[config.mk]
export PLATFORM = ihp-sg13g2
export DESIGN_NAME = pipeline_ctrl
export DESIGN_NICKNAME = d
export VERILOG_FILES = /design/src/rtl/pipe_pkg.sv /design/src/rtl/perf_counter.sv /design/src/rtl/pipeline_ctrl.sv
export SDC_FILE = /design/constraint.sdc
export NUM_CORES = 1
export LEC_CHECK = 0
export ABC_AREA = 1
export BUFFER_PORTS_ARGS = -buffer_cell sg13g2_buf_4
export CELL_PAD_IN_SITES_DETAIL_PLACEMENT = 1
export CELL_PAD_IN_SITES_GLOBAL_PLACEMENT = 1
export CORE_MARGIN = 25
export CORE_UTILIZATION = 39
export CTS_CLUSTER_SIZE = 8
export DETAILED_ROUTE_END_ITERATION = 10
export PLACE_DENSITY = 0.87
export SLEW_MARGIN = 15
export SYNTH_ARGS = -nofsm -noshare
export SYNTH_HDL_FRONTEND = slang
export SYNTH_SLANG_ARGS = --single-unit
[constraint.sdc]
create_clock -name clk -period 2.7 [get_ports clk]
set_clock_uncertainty 0.05 [all_clocks]
set_input_delay 0.27 -clock clk [delete_from_list [all_inputs] [get_ports clk]]
set_output_delay 0.27 -clock clk [all_outputs]
set_load 0.005 [all_outputs]
[src/rtl/pipe_pkg.sv]
// Shared definitions for the pipeline sequencer: state encoding and counter width.
package pipe_pkg;

    typedef enum logic [1:0] {
        RUN    = 2'b00,
        HALTED = 2'b01,
        RESUME = 2'b10
    } pipe_state_t;

    localparam int CNT_WIDTH_DEF = 32;

endpackage

[src/rtl/perf_counter.sv]
// Free-running event counter: +1 per enabled cycle, wraps silently.
module perf_counter #(
    parameter int WIDTH = 32
) (
    input  logic             clk,
    input  logic             rst,
    input  logic             en,
    output logic [WIDTH-1:0] count
);

    always_ff @(posedge clk or posedge rst) begin
        if (rst)     count <= '0;
        else if (en) count <= count + WIDTH'(1);
    end

endmodule

[src/rtl/pipeline_ctrl.sv]
// Run/halt sequencer plus stall/flush arbitration and performance counters
// for the 5-stage pipeline.
module pipeline_ctrl import pipe_pkg::*; #(
    parameter int CNT_WIDTH = CNT_WIDTH_DEF,
    parameter bit GO_SYNC   = 1'b1
) (
    input  logic                 clk,
    input  logic                 rst,
    input  logic                 go,
    input  logic                 load_use,
    input  logic                 branch_taken,
    input  logic                 jump_taken,
    input  logic                 halt_req,
    output logic                 pc_enable,
    output logic                 if_id_enable,
    output logic                 if_id_flush,
    output logic                 id_ex_enable,
    output logic                 id_ex_flush,
    output logic                 ex_mem_enable,
    output logic                 halted,
    output logic [CNT_WIDTH-1:0] total_cycles,
    output logic [CNT_WIDTH-1:0] bubble_num,
    output logic [CNT_WIDTH-1:0] condi_branch_num,
    output logic [CNT_WIDTH-1:0] uncondi_branch_num
);

    pipe_state_t state, state_nxt;
    logic        go_s, go_prev, go_rise;
    logic        active, redirect, stall;

    generate
        if (GO_SYNC) begin : g_sync
            logic [1:0] sync_q;
            always_ff @(posedge clk or posedge rst) begin
                if (rst) sync_q <= '0;
                else     sync_q <= {sync_q[0], go};
            end
            assign go_s = sync_q[1];
        end else begin : g_nosync
            assign go_s = go;
        end
    endgenerate

    // Tracked in every state so a press held across a halt never counts twice.
    always_ff @(posedge clk or posedge rst) begin
        if (rst) go_prev <= 1'b0;
        else     go_prev <= go_s;
    end
    assign go_rise = go_s & ~go_prev;

    always_ff @(posedge clk or posedge rst) begin
        if (rst) state <= RUN;
        else     state <= state_nxt;
    end

    // RESUME ignores halt_req so the syscall still in WB can retire.
    always_comb begin
        state_nxt = RUN;
        unique case (state)
            RUN:     state_nxt = halt_req ? HALTED : RUN;
            HALTED:  state_nxt = go_rise ? RESUME : HALTED;
            RESUME:  state_nxt = RUN;
            default: state_nxt = RUN;
        endcase
    end

    assign active   = (state != HALTED);
    assign redirect = branch_taken | jump_taken;
    assign stall    = load_use & ~redirect;

    always_comb begin
        pc_enable     = 1'b0;
        if_id_enable  = 1'b0;
        if_id_flush   = 1'b0;
        id_ex_enable  = 1'b0;
        id_ex_flush   = 1'b0;
        ex_mem_enable = 1'b0;
        halted        = ~active;
        if (active) begin
            pc_enable     = ~stall;
            if_id_enable  = ~stall;
            if_id_flush   = redirect;
            id_ex_enable  = 1'b1;
            id_ex_flush   = redirect | stall;
            ex_mem_enable = 1'b1;
        end
    end

    perf_counter #(.WIDTH(CNT_WIDTH)) u_total (
        .clk(clk), .rst(rst), .en(active), .count(total_cycles));
    perf_counter #(.WIDTH(CNT_WIDTH)) u_bubble (
        .clk(clk), .rst(rst), .en(active & stall), .count(bubble_num));
    perf_counter #(.WIDTH(CNT_WIDTH)) u_condi (
        .clk(clk), .rst(rst), .en(active & branch_taken & ~jump_taken), .count(condi_branch_num));
    perf_counter #(.WIDTH(CNT_WIDTH)) u_uncondi (
        .clk(clk), .rst(rst), .en(active & jump_taken), .count(uncondi_branch_num));

endmodule

==> flow_metrics.py, run 1 <==
metrics = {
    "die": {
        "taps": 0,
        "row_count": 42,
        "dieArea_um2": 45600,
        "top_level_ports": 142,
        "die_w_um": 214,
        "coreArea_um2": 25900,
        "die_h_um": 214,
        "initial_core_util_pct": 40.3,
    },
    "yosys": {
        "synth.avg_cell_area_um2": 19.3,
        "synthFlopType": "dfrbpq_1",
        "synth_top_area_share_pct": 62.4,
        "syn_inst": 542,
        "yosysTopAreaCell": "dfrbpq_1",
        "ys_seq_elements": 133,
        "synth.yosys.seq_area_share_pct": 62.4,
        "syn-cell-area_um2": 10400,
        "yosysMostFrequentCell": "dfrbpq_1",
        "synth_cell_type_count": 25,
        "yosysWarningCount": 1,
        "synth_nets": 549,
        "synthTopCellsByCount": "133 x dfrbpq_1, 76 x xnor2_1, 75 x inv_1, 57 x nand2_1, 47 x nor2_1",
        "ys_top_cells_by_area": "dfrbpq_1 62%, xnor2_1 11%, nand2_1 4.0%",
    },
    "cts": {
        "clk_pin_slew_ns": 0.02,
        "cts_buffers": 49,
        "clkLatencyLatePin_ns": 0.37,
        "cts.sink_count": 133,
        "cts_tree": "done",
        "clockBufferDepth": 3,
        "clock-root-buffer": "buf_8",
        "cts_max_level": 5,
    },
    "layout": {
        "area_delta_synth_final_pct": 35.8,
        "seqCellArea_um2": 6520,
        "diodes": 0,
        "nFillCells": 1619,
        "fin_nets": 763,
        "final_area_um2": 14200,
        "multiInputGateArea_um2": 3480,
        "drive_gt1_share_pct": 27.3,
    },
    "critical_path": {
        "r2r_end": "u_bubble.count[31]$_DFFE_PP0P_",
        "startpoint_type": "register",
        "crit_required_ns": 2.88,
        "path_class": "reg2reg",
        "r2r_cells": 11,
        "rr_startpoint": "u_bubble.count[0]$_DFFE_PP0P_",
        "r2r_setup_slack_ns": 0.26,
        "cp_max_fo": 5,
        "crit_start": "u_bubble.count[0]$_DFFE_PP0P_",
        "arrival_ns": 2.63,
        "end_kind": "register",
    },
    "pwr": {
        "clkPwrFrac_pct": 41.9,
        "p_per_area_nw_per_um2": 417,
        "p_switching_mw": 1.05,
        "p_leak_nw": 774,
        "p_int_mw": 4.87,
        "p_seq_share_pct": 50.2,
        "irDropWorstVdd_uv": 3350,
        "p_comb_share_pct": 7.9,
        "power.share.switching_pct": 17.8,
        "total_power_mw": 5.92,
    },
    "timing": {
        "fin_hold_ws_ns": 0.0604,
        "fmax_ghz": 0.409,
        "tns_ns": 0,
        "min_period_ns": 2.44,
        "hold_viol": 0,
        "rsz0062_at_grt": "no",
        "setup-violations-final": 0,
        "max_slew.worst_pin.slew_ns": 0.302,
        "min_period_over_period_pct": 90.5,
        "maxSlewHeadroom_pct": 88.0,
        "slew_violations": 0,
        "drv_fanout": 1,
        "layout_setup_ws_ns": 0.256,
    },
    "drt": {
        "antenna_left": 0,
        "drcViolationCount": 0,
        "wl_per_cell_um": 30.9,
        "drt-total-wl_mm": 23.5,
        "dr_wl_metal3_mm": 9.34,
        "drt-initial-drc-count": 174,
        "avgViaCountPerCell": 5.82,
        "num_vias": 4416,
        "route.metal4.wl_um": 222,
        "drtPass1Iterations": 4,
        "wl_metal2_mm": 13.9,
    },
    "min_path": {
        "min_to": "state[0]$_DFF_PP0_",
        "hp-start": "halt_req",
        "hold_class": "in2reg",
        "holdPathStages": 3,
    },
    "flow_run": {
        "cap_violations": 0,
    },
    "grt": {
        "gr-usage-all-layers_pct": 6.86,
        "grt_pass1_vias": 4706,
        "grt_max_degree": 17,
        "grt_first_pass_wirelength_mm": 35.2,
        "grt_overflow_total": 0,
        "antenna_found_initial": 0,
    },
    "place": {
        "placed_cell_area_um2": 12600,
        "gp_congestion": 0.542,
        "portBuffers": 141,
        "place_worst_setup_slack_ns": 0.293,
        "hpwl_mm": 18.0,
    },
    "run_status": {
        "violations": "fanout limit",
        "status": "finished, violations left",
    },
}
==> kinds of logic after synthesis <==
group	Yosys count	synth area share, %
buffers and inverters	79	4.34
AO/OA/AOI/OAI	25	2.19
XOR/XNOR	101	14.0
flip-flops	133	62.4
AND/OR/NAND/NOR	204	17.1
==> layout make-up <==
class | instances | share of cell area (%)
Inverter | 75 | 2.89
Multi-Input combinational cell | 330 | 24.5
Timing Repair Buffer | 167 | 15.9
Clock inverter | 5 | 0.192
Sequential cell | 133 | 45.9
Clock buffer | 49 | 10.6
==> power groups by stage <==
stage	combinational (mW)	sequential [mW]	clock [mW]
after floorplan	0.175	2.96	0
after global placement	0.464	2.98	0
after detailed placement	0.478	2.99	0
after CTS	0.484	2.97	2.50
after global routing	0.519	2.99	2.60
final	0.469	2.97	2.48
==> cell usage in the layout, fill, tap and decap left out <==
| cell type | count |
|---|---|
| nand2b_1 | 2 |
| xor2_1 | 25 |
| xnor2_1 | 76 |
| nor3_1 | 20 |
| dfrbpq_1 | 133 |
| a21oi_1 | 20 |
| buf_4 | 141 |
| nor2b_1 | 21 |
| nand3_1 | 22 |
| inv_2 | 1 |
| and2_1 | 2 |
| o21ai_1 | 4 |
| nand4_1 | 12 |
| buf_16 | 16 |
| nor3_2 | 7 |
| buf_2 | 2 |
| a22oi_1 | 1 |
| inv_1 | 79 |
| buf_1 | 23 |
| nor2b_2 | 1 |
| nand2_2 | 2 |
| buf_8 | 33 |
| nand2b_2 | 1 |
| nor4_2 | 1 |
| dlygate4sd3_1 | 1 |
| nor4_1 | 4 |
| nor2_1 | 47 |
| nand2_1 | 57 |
| and3_1 | 3 |
| nor2_2 | 2 |
==> timing repair <==
item | in CTS | in global routing
gates resized for setup | 0 | 0
setup endpoints to repair | 0 | 2
hold buffers | 1 | 0
setup buffers | 0 | 3
endpoints found under the hold margin | 1 | 0
==> per-layer routing <==
metal   share of wire [%]  vias to the layer above  track usage, %
Metal1                  -                     2250               -
Metal2                 59                     2134            18.5
Metal3                 40                       32            9.75
Metal4               0.95                        0           0.145
Metal5                  0                        -               0
==> how the worst max path moves through the flow <==
| stage | endpoint | slack (ns) | cells past startpoint |
|---|---|---|---|
| finish | u_bubble.count[31]$_DFFE_PP0P_ | 0.26 | 11 |
| global route | u_bubble.count[31]$_DFFE_PP0P_ | 0.01 | 11 |
| global placement | u_uncondi.count[31]$_DFFE_PP0P_ | 0.45 | 13 |
| detailed placement | u_uncondi.count[31]$_DFFE_PP0P_ | 0.29 | 13 |
| CTS | u_uncondi.count[31]$_DFFE_PP0P_ | 0.22 | 13 |
| floorplan | u_uncondi.count[31]$_DFFE_PP0P_ | 0.75 | 13 |
==> per-stage QoR <==
step / std cells / util, %
floorplan: 542 / -
global placement: 701 / 48.7
detailed placement: 701 / 48.7
CTS: 756 / 54.6
global route: 759 / 54.7
finish: 759 / 54.7
==> registers in the layout, summed over array words and instances, names as in the netlist <==
signal,flops
u_uncondi.count,32
go_prev,1
u_total.count,32
u_bubble.count,32
state,2
g_sync.sync_q,2
u_condi.count,32
==> worst max-delay path: stages (launching register included) <==
cell and delay (ns):
dfrbpq_1 0.24, nand2_1 0.10, nor2_1 0.11, nand4_1 0.23, nor3_2 0.15, nand4_1 0.26, nor3_2 0.16, nand4_1 0.21
nor3_2 0.20, nand4_1 0.27, nor3_1 0.22, xnor2_1 0.13
No activity file was read; power rests on OpenSTA's default activity.
==> run 2: changes to the inputs <==
--- a/config.mk
+++ b/config.mk
@@ -9,6 +9,7 @@
 export BUFFER_PORTS_ARGS = -buffer_cell sg13g2_buf_4
 export CELL_PAD_IN_SITES_DETAIL_PLACEMENT = 1
 export CELL_PAD_IN_SITES_GLOBAL_PLACEMENT = 1
+export CORE_ASPECT_RATIO = 1.25
 export CORE_MARGIN = 25
 export CORE_UTILIZATION = 39
 export CTS_CLUSTER_SIZE = 8
==> constraint.sdc (replaced) <==
create_clock -name clk -period 2.1 [get_ports clk]
set_clock_uncertainty 0.05 [all_clocks]
set_input_delay 0.21 -clock clk [delete_from_list [all_inputs] [get_ports clk]]
set_output_delay 0.21 -clock clk [all_outputs]
set_load 0.005 [all_outputs]
==> run 2 against run 1 <==
The flow finishes with violations (fanout limit, setup timing). Clock power rose by 29%. Cell count rose by 8.2%. Largest power group unchanged. Routed wire length rose by 7.0%. Sequential power rose by 29%. Total power rose by 30%. Fmax rose by 16%. Critical path depth rose by 2. Setup slack got worse by 0.26 ns. Highest routed layer unchanged. Largest cell class unchanged. Clock-buffer cell count did not move. Critical path type unchanged. Combinational power rose by 41%. Core utilization rose by 1.2 points.
==> flow_metrics.py, run 2 (synthesized netlist as in run 1, its figures left out) <==
metrics = {
    "grt": {
        "grt_overflow_total": 0,
        "grt_pass1_vias": 4903,
        "grt_max_degree": 17,
        "gr-usage-all-layers_pct": 7.13,
        "grt_first_pass_wirelength_mm": 36.9,
        "antenna_found_initial": 0,
    },
    "cts": {
        "clk_pin_slew_ns": 0.02,
        "cts_buffers": 49,
        "clkLatencyLatePin_ns": 0.36,
        "clockBufferDepth": 3,
        "cts.sink_count": 133,
        "clock-root-buffer": "buf_8",
        "cts_tree": "done",
        "cts_max_level": 5,
    },
    "die": {
        "dieArea_um2": 45800,
        "coreArea_um2": 26500,
        "die_w_um": 196,
        "die_h_um": 233,
        "row_count": 48,
        "top_level_ports": 142,
        "initial_core_util_pct": 39.5,
        "taps": 0,
    },
    "min_path": {
        "hold_class": "in2reg",
    },
    "drt": {
        "num_vias": 4629,
        "drtPass1Iterations": 4,
        "avgViaCountPerCell": 5.64,
        "wl_per_cell_um": 30.6,
        "drcViolationCount": 0,
        "drt-total-wl_mm": 25.1,
        "drt-initial-drc-count": 230,
        "antenna_left": 0,
    },
    "place": {
        "placed_cell_area_um2": 12700,
        "hpwl_mm": 18.4,
        "gp_congestion": 0.541,
        "place_worst_setup_slack_ns": -0.137,
        "portBuffers": 141,
    },
    "critical_path": {
        "path_cells": "nand2_2 -> nor3_2 -> nand2_2 -> nor3_2 -> nand4_1 -> nor3_2 -> nand4_1 -> nor4_2 -> nand3_1 -> nor3_2 -> nand2_2 -> nand2_1 -> nand2_1",
        "rr_startpoint": "u_uncondi.count[3]$_DFFE_PP0P_",
        "r2r_cells": 13,
        "slowest_stage": "nor4_2",
        "startpoint_type": "register",
        "critPathMaxStageDelay_ns": 0.22,
        "arrival_ns": 2.30,
        "crit_start": "u_uncondi.count[3]$_DFFE_PP0P_",
        "crit_required_ns": 2.29,
        "end_kind": "register",
        "r2r_end": "u_uncondi.count[31]$_DFFE_PP0P_",
        "r2r_setup_slack_ns": -0.008,
        "cpMostUsedCell": "nor3_2",
        "path_class": "reg2reg",
        "setup.worst_path.end": "u_uncondi.count[31]$_DFFE_PP0P_",
        "cp_max_fo": 4,
    },
    "timing": {
        "slew_violations": 0,
        "maxSlewHeadroom_pct": 88.8,
        "max_slew.worst_pin.slew_ns": 0.281,
        "hold_viol": 0,
        "tns_ns": -0.00784,
        "layout_setup_ws_ns": -0.00784,
        "drv_fanout": 1,
        "min_period_ns": 2.11,
        "setup-violations-final": 1,
        "rsz0062_at_grt": "yes",
        "fmax_ghz": 0.474,
        "min_period_over_period_pct": 100,
    },
    "layout": {
        "final_common_cell": "buf_4",
        "area_delta_synth_final_pct": 41.8,
        "drive_gt1_share_pct": 30.7,
        "final_cell_mix": "142 x buf_4, 124 x dfrbpq_1, 80 x buf_1",
        "final_area_um2": 14800,
        "fin_nets": 825,
        "nFillCells": 1664,
        "multiInputGateArea_um2": 3610,
        "seqCellArea_um2": 6530,
        "diodes": 0,
    },
    "run_status": {
        "violations": "fanout limit, setup timing",
        "status": "finished, violations left",
    },
    "pwr": {
        "p_leak_nw": 769,
        "p_per_area_nw_per_um2": 521,
        "irDropWorstVdd_uv": 9670,
    },
    "flow_run": {
        "cap_violations": 0,
    },
}
-- run 2: cell count changes in the layout (fill, tap and decap cells not counted), moves of 9 or more --
cell      delta
dfrbpq_2     +9
nand2_1     -12
buf_1       +57
dfrbpq_1     -9
nand2_2     +12
-- run 2: cell type report --
cell class	instances	share of cell area [%]
sequential	133	44.1
multi-input combinational	330	24.4
timing repair buffer	229	18.4
clock buffer	49	10.2
inverter	75	2.79
clock inverter	5	0.184
-- run 2: what timing repair did --
item / in CTS / in global routing
setup buffers: 13 / 37
cloned: 0 / 0
resized for setup: 7 / 36
endpoints found under the setup margin: 9 / 25
hold buffers: 2 / 0
pin swaps: 6 / 24
hold endpoints to repair: 2 / 0
-- run 2: power breakdown --
part	internal [mW]	switching, mW	total (mW)
Clock	2.26	0.951	3.21
Combinational	0.365	0.298	0.663
Sequential	3.67	0.157	3.83
Total	6.30	1.41	7.71
-- run 2: worst min-delay path by stage --
stage	from	end	slack (ns)	depth (start not counted)
2_1_floorplan	g_sync.sync_q[0]$_DFF_PP0_	g_sync.sync_q[1]$_DFF_PP0_	0.13	0
3_3_place_gp	g_sync.sync_q[0]$_DFF_PP0_	g_sync.sync_q[1]$_DFF_PP0_	0.14	0
3_5_place_dp	g_sync.sync_q[1]$_DFF_PP0_	go_prev$_DFF_PP0_	0.15	0
4_1_cts	jump_taken	u_condi.count[1]$_DFFE_PP0P_	0.12	4
5_1_grt	jump_taken	u_condi.count[1]$_DFFE_PP0P_	0.09	4
6_report	jump_taken	u_condi.count[1]$_DFFE_PP0P_	0.09	4
-- run 2: critical path: cells and delay by family (launching register included) --
kind,cells,cell delay [ns]
flip-flops,1,0.20
AND/OR/NAND/NOR,13,1.72
-- run 2: stage by stage --
stage	instances	utilization (%)	power, mW	hold slack (ns)
final	821	55.9	7.71	0.0899
after global routing	821	55.9	7.97	0.0901
after CTS	784	54.5	7.72	0.116
after detailed placement	715	48.1	4.48	0.153
after global placement	715	48.1	4.44	0.136
after floorplan	542	-	4.03	0.134
-- run 2: per-layer routing --
metal | share of wire (%) | routed length [um] | GRT usage, % | vias up
Metal5 | 0 | 0 | 0 | -
Metal4 | 0.64 | 162 | 0 | 0
Metal3 | 39 | 9750 | 9.97 | 32
Metal2 | 61 | 15200 | 19.6 | 2217
Metal1 | - | - | - | 2380
==> run 3: changes to the inputs <==
--- a/config.mk
+++ b/config.mk
@@ -18,4 +18,5 @@
 export SLEW_MARGIN = 15
 export SYNTH_ARGS = -nofsm -noshare
 export SYNTH_HDL_FRONTEND = slang
+export SYNTH_HIERARCHICAL = 1
 export SYNTH_SLANG_ARGS = --single-unit
==> run 3 against run 2 <==
The run ends with fanout limit unresolved. Via count decreased by 1.8%. Total power decreased by 1.7%. Design area decreased by 2.9%. Critical endpoint is now u_condi/count[31]$_DFFE_PP0P_. Highest routed layer unchanged.
==> flow_metrics.py, run 3 <==
metrics = {
    "drt": {
        "num_vias": 4547,
        "avgViaCountPerCell": 5.78,
        "wl_per_cell_um": 29.8,
        "antenna_left": 0,
        "drt-initial-drc-count": 182,
        "drcViolationCount": 0,
        "drtPass1Iterations": 4,
        "drt-total-wl_mm": 23.4,
    },
    "yosys": {
        "ys_top_cells_by_area": "dfrbpq_1 61%, xnor2_1 7.6%, nor2_1 4.3%",
        "synthTopCellsByCount": "133 x dfrbpq_1, 63 x nor2_1, 61 x nand2_1, 59 x inv_1, 56 x xnor2_1",
        "ys_seq_elements": 133,
        "synth.yosys.seq_area_share_pct": 61.2,
        "syn_inst": 572,
        "yosysWarningCount": 7,
        "synth.avg_cell_area_um2": 18.6,
        "synthFlopType": "dfrbpq_1",
        "synth_top_area_share_pct": 61.2,
        "yosysTopAreaCell": "dfrbpq_1",
        "synth_nets": 579,
        "syn-cell-area_um2": 10600,
        "yosysMostFrequentCell": "dfrbpq_1",
        "synth_cell_type_count": 21,
    },
    "cts": {
        "cts_resized": 0,
        "clock-root-buffer": "buf_8",
        "cts_tree": "done",
        "clockBufferDepth": 3,
        "clk_pin_slew_ns": 0.03,
        "cts_max_level": 5,
        "cts.sink_count": 133,
        "clkLatencyLatePin_ns": 0.37,
        "cts_buffers": 49,
    },
    "place": {
        "portBuffers": 141,
        "dpl.cell_count": 731,
        "place_worst_setup_slack_ns": 0.266,
        "hpwl_mm": 18.2,
        "gp_congestion": 0.544,
    },
    "pwr": {
        "total_power_mw": 7.57,
        "p_per_area_nw_per_um2": 527,
        "irDropWorstVdd_uv": 9560,
        "p_leak_nw": 808,
    },
    "die": {
        "dieArea_um2": 46400,
        "die_h_um": 235,
        "row_count": 48,
        "coreArea_um2": 26600,
        "top_level_ports": 142,
        "die_w_um": 198,
        "initial_core_util_pct": 40.0,
        "taps": 0,
    },
    "flow_run": {
        "cap_violations": 0,
    },
    "layout": {
        "final_cell_mix": "141 x buf_4, 133 x dfrbpq_1, 64 x inv_1",
        "final_cells": 786,
        "area_delta_synth_final_pct": 35.0,
        "nFillCells": 1682,
        "multiInputGateArea_um2": 3780,
        "drive_gt1_share_pct": 28.6,
        "final_common_cell": "buf_4",
        "seqCellArea_um2": 6520,
        "finalCoreUtilization_pct": 53.9,
        "diodes": 0,
        "fin_nets": 790,
    },
    "critical_path": {
        "crit_start": "state[0]$_DFF_PP0_",
        "path_class": "reg2reg",
        "rr_startpoint": "state[0]$_DFF_PP0_",
        "startpoint_type": "register",
        "r2r_cells": 10,
        "end_kind": "register",
        "cp_max_fo": 5,
        "arrival_ns": 1.96,
        "crit_required_ns": 2.29,
    },
    "timing": {
        "fmax_ghz": 0.566,
        "layout_setup_ws_ns": 0.333,
        "min_period_ns": 1.77,
        "maxSlewHeadroom_pct": 85.2,
        "setup-violations-final": 0,
        "slew_violations": 0,
        "hold_viol": 0,
        "rsz0062_at_grt": "no",
        "max_slew.worst_pin.slew_ns": 0.371,
        "drv_fanout": 1,
        "min_period_over_period_pct": 84.2,
        "tns_ns": 0,
    },
    "grt": {
        "antenna_found_initial": 0,
        "gr-usage-all-layers_pct": 6.91,
        "grt_overflow_total": 0,
        "grt_first_pass_wirelength_mm": 36.6,
        "grt_pass1_vias": 5038,
        "grt_max_degree": 17,
    },
    "run_status": {
        "violations": "fanout limit",
        "status": "finished, violations left",
    },
    "min_path": {
        "hold_class": "in2reg",
        "hp-start": "halt_req",
        "holdPathStages": 3,
    },
}
==> run 3: cell types whose count changed after synthesis, sizes merged, moves of 8 or more <==
cell | previous run | this run
xnor2 | 76 | 56
nand3 | 22 | 45
nor2b | 22 | 44
nor2 | 49 | 75
nor3 | 27 | 15
nand4 | 12 | 4
inv | 75 | 61
==> run 3: routing by layer <==
metal	share of wire, %	routed length (um)	vias up	global-route usage [%]
Metal5	0	0	-	0
Metal2	57	13400	2159	18.4
Metal3	42	9800	46	10.2
Metal1	-	-	2342	-
Metal4	1.0	244	0	0.0478
==> run 3: area by class of cell <==
cell class              count  area share [%]
multi-input cells         376            26.3
clock buffers              49            10.5
flip-flops and latches    133            45.3
clock inverters             5           0.189
repair buffers            162            15.4
inverters                  61            2.34
==> run 3: stage by stage <==
stage / hold WS, ns / area, um^2
floorplan: 0.134 / 10600
global placement: 0.134 / 12800
detailed placement: 0.138 / 12800
CTS: 0.00365 / 14400
global route: 0.0253 / 14400
finish: 0.0164 / 14400
==> run 3: report_power, final <==
group,switching (mW),internal (mW),total [mW]
sequential,0.155,3.69,3.84
combinational,0.217,0.313,0.529
clock,0.939,2.26,3.20
==> run 3: path summary, 6_finish.rpt <==
check	slack [ns]	end
worst max-delay path	0.33	u_condi/count[31]$_DFFE_PP0P_
worst min-delay path	0.02	state[0]$_DFF_PP0_
worst max register to register	0.33	u_condi/count[31]$_DFFE_PP0P_
worst min register to register	0.14	g_sync.sync_q[1]$_DFF_PP0_
max in group asynchronous	1.35	u_uncondi/count[16]$_DFFE_PP0P_
min in group asynchronous	0.12	u_bubble/count[0]$_DFFE_PP0P_
==> run 3: kinds of logic after synthesis <==
family | after synthesis | synth area share (%)
compound gates | 27 | 2.30
simple gates | 265 | 21.8
xor+xnor | 84 | 11.4
buf+inv | 63 | 3.29
flops | 133 | 61.2
==> run 3: what timing repair did <==
| action | 4_1_cts | 5_1_grt |
|---|---|---|
| hold endpoints to repair | 1 | 0 |
| setup buffers | 0 | 0 |
| hold buffers | 1 | 0 |
==> run 3: worst max-delay path, cell delays in order, from the launching register on <==
cell and delay [ns]:
dfrbpq_1 0.20, nand2_2 0.06, inv_2 0.05, nor3_1 0.29, buf_1 0.15, nand3_1 0.07, nor2_1 0.09, nand4_1 0.32
nor3_2 0.20, nand3_1 0.11, nand2_1 0.06
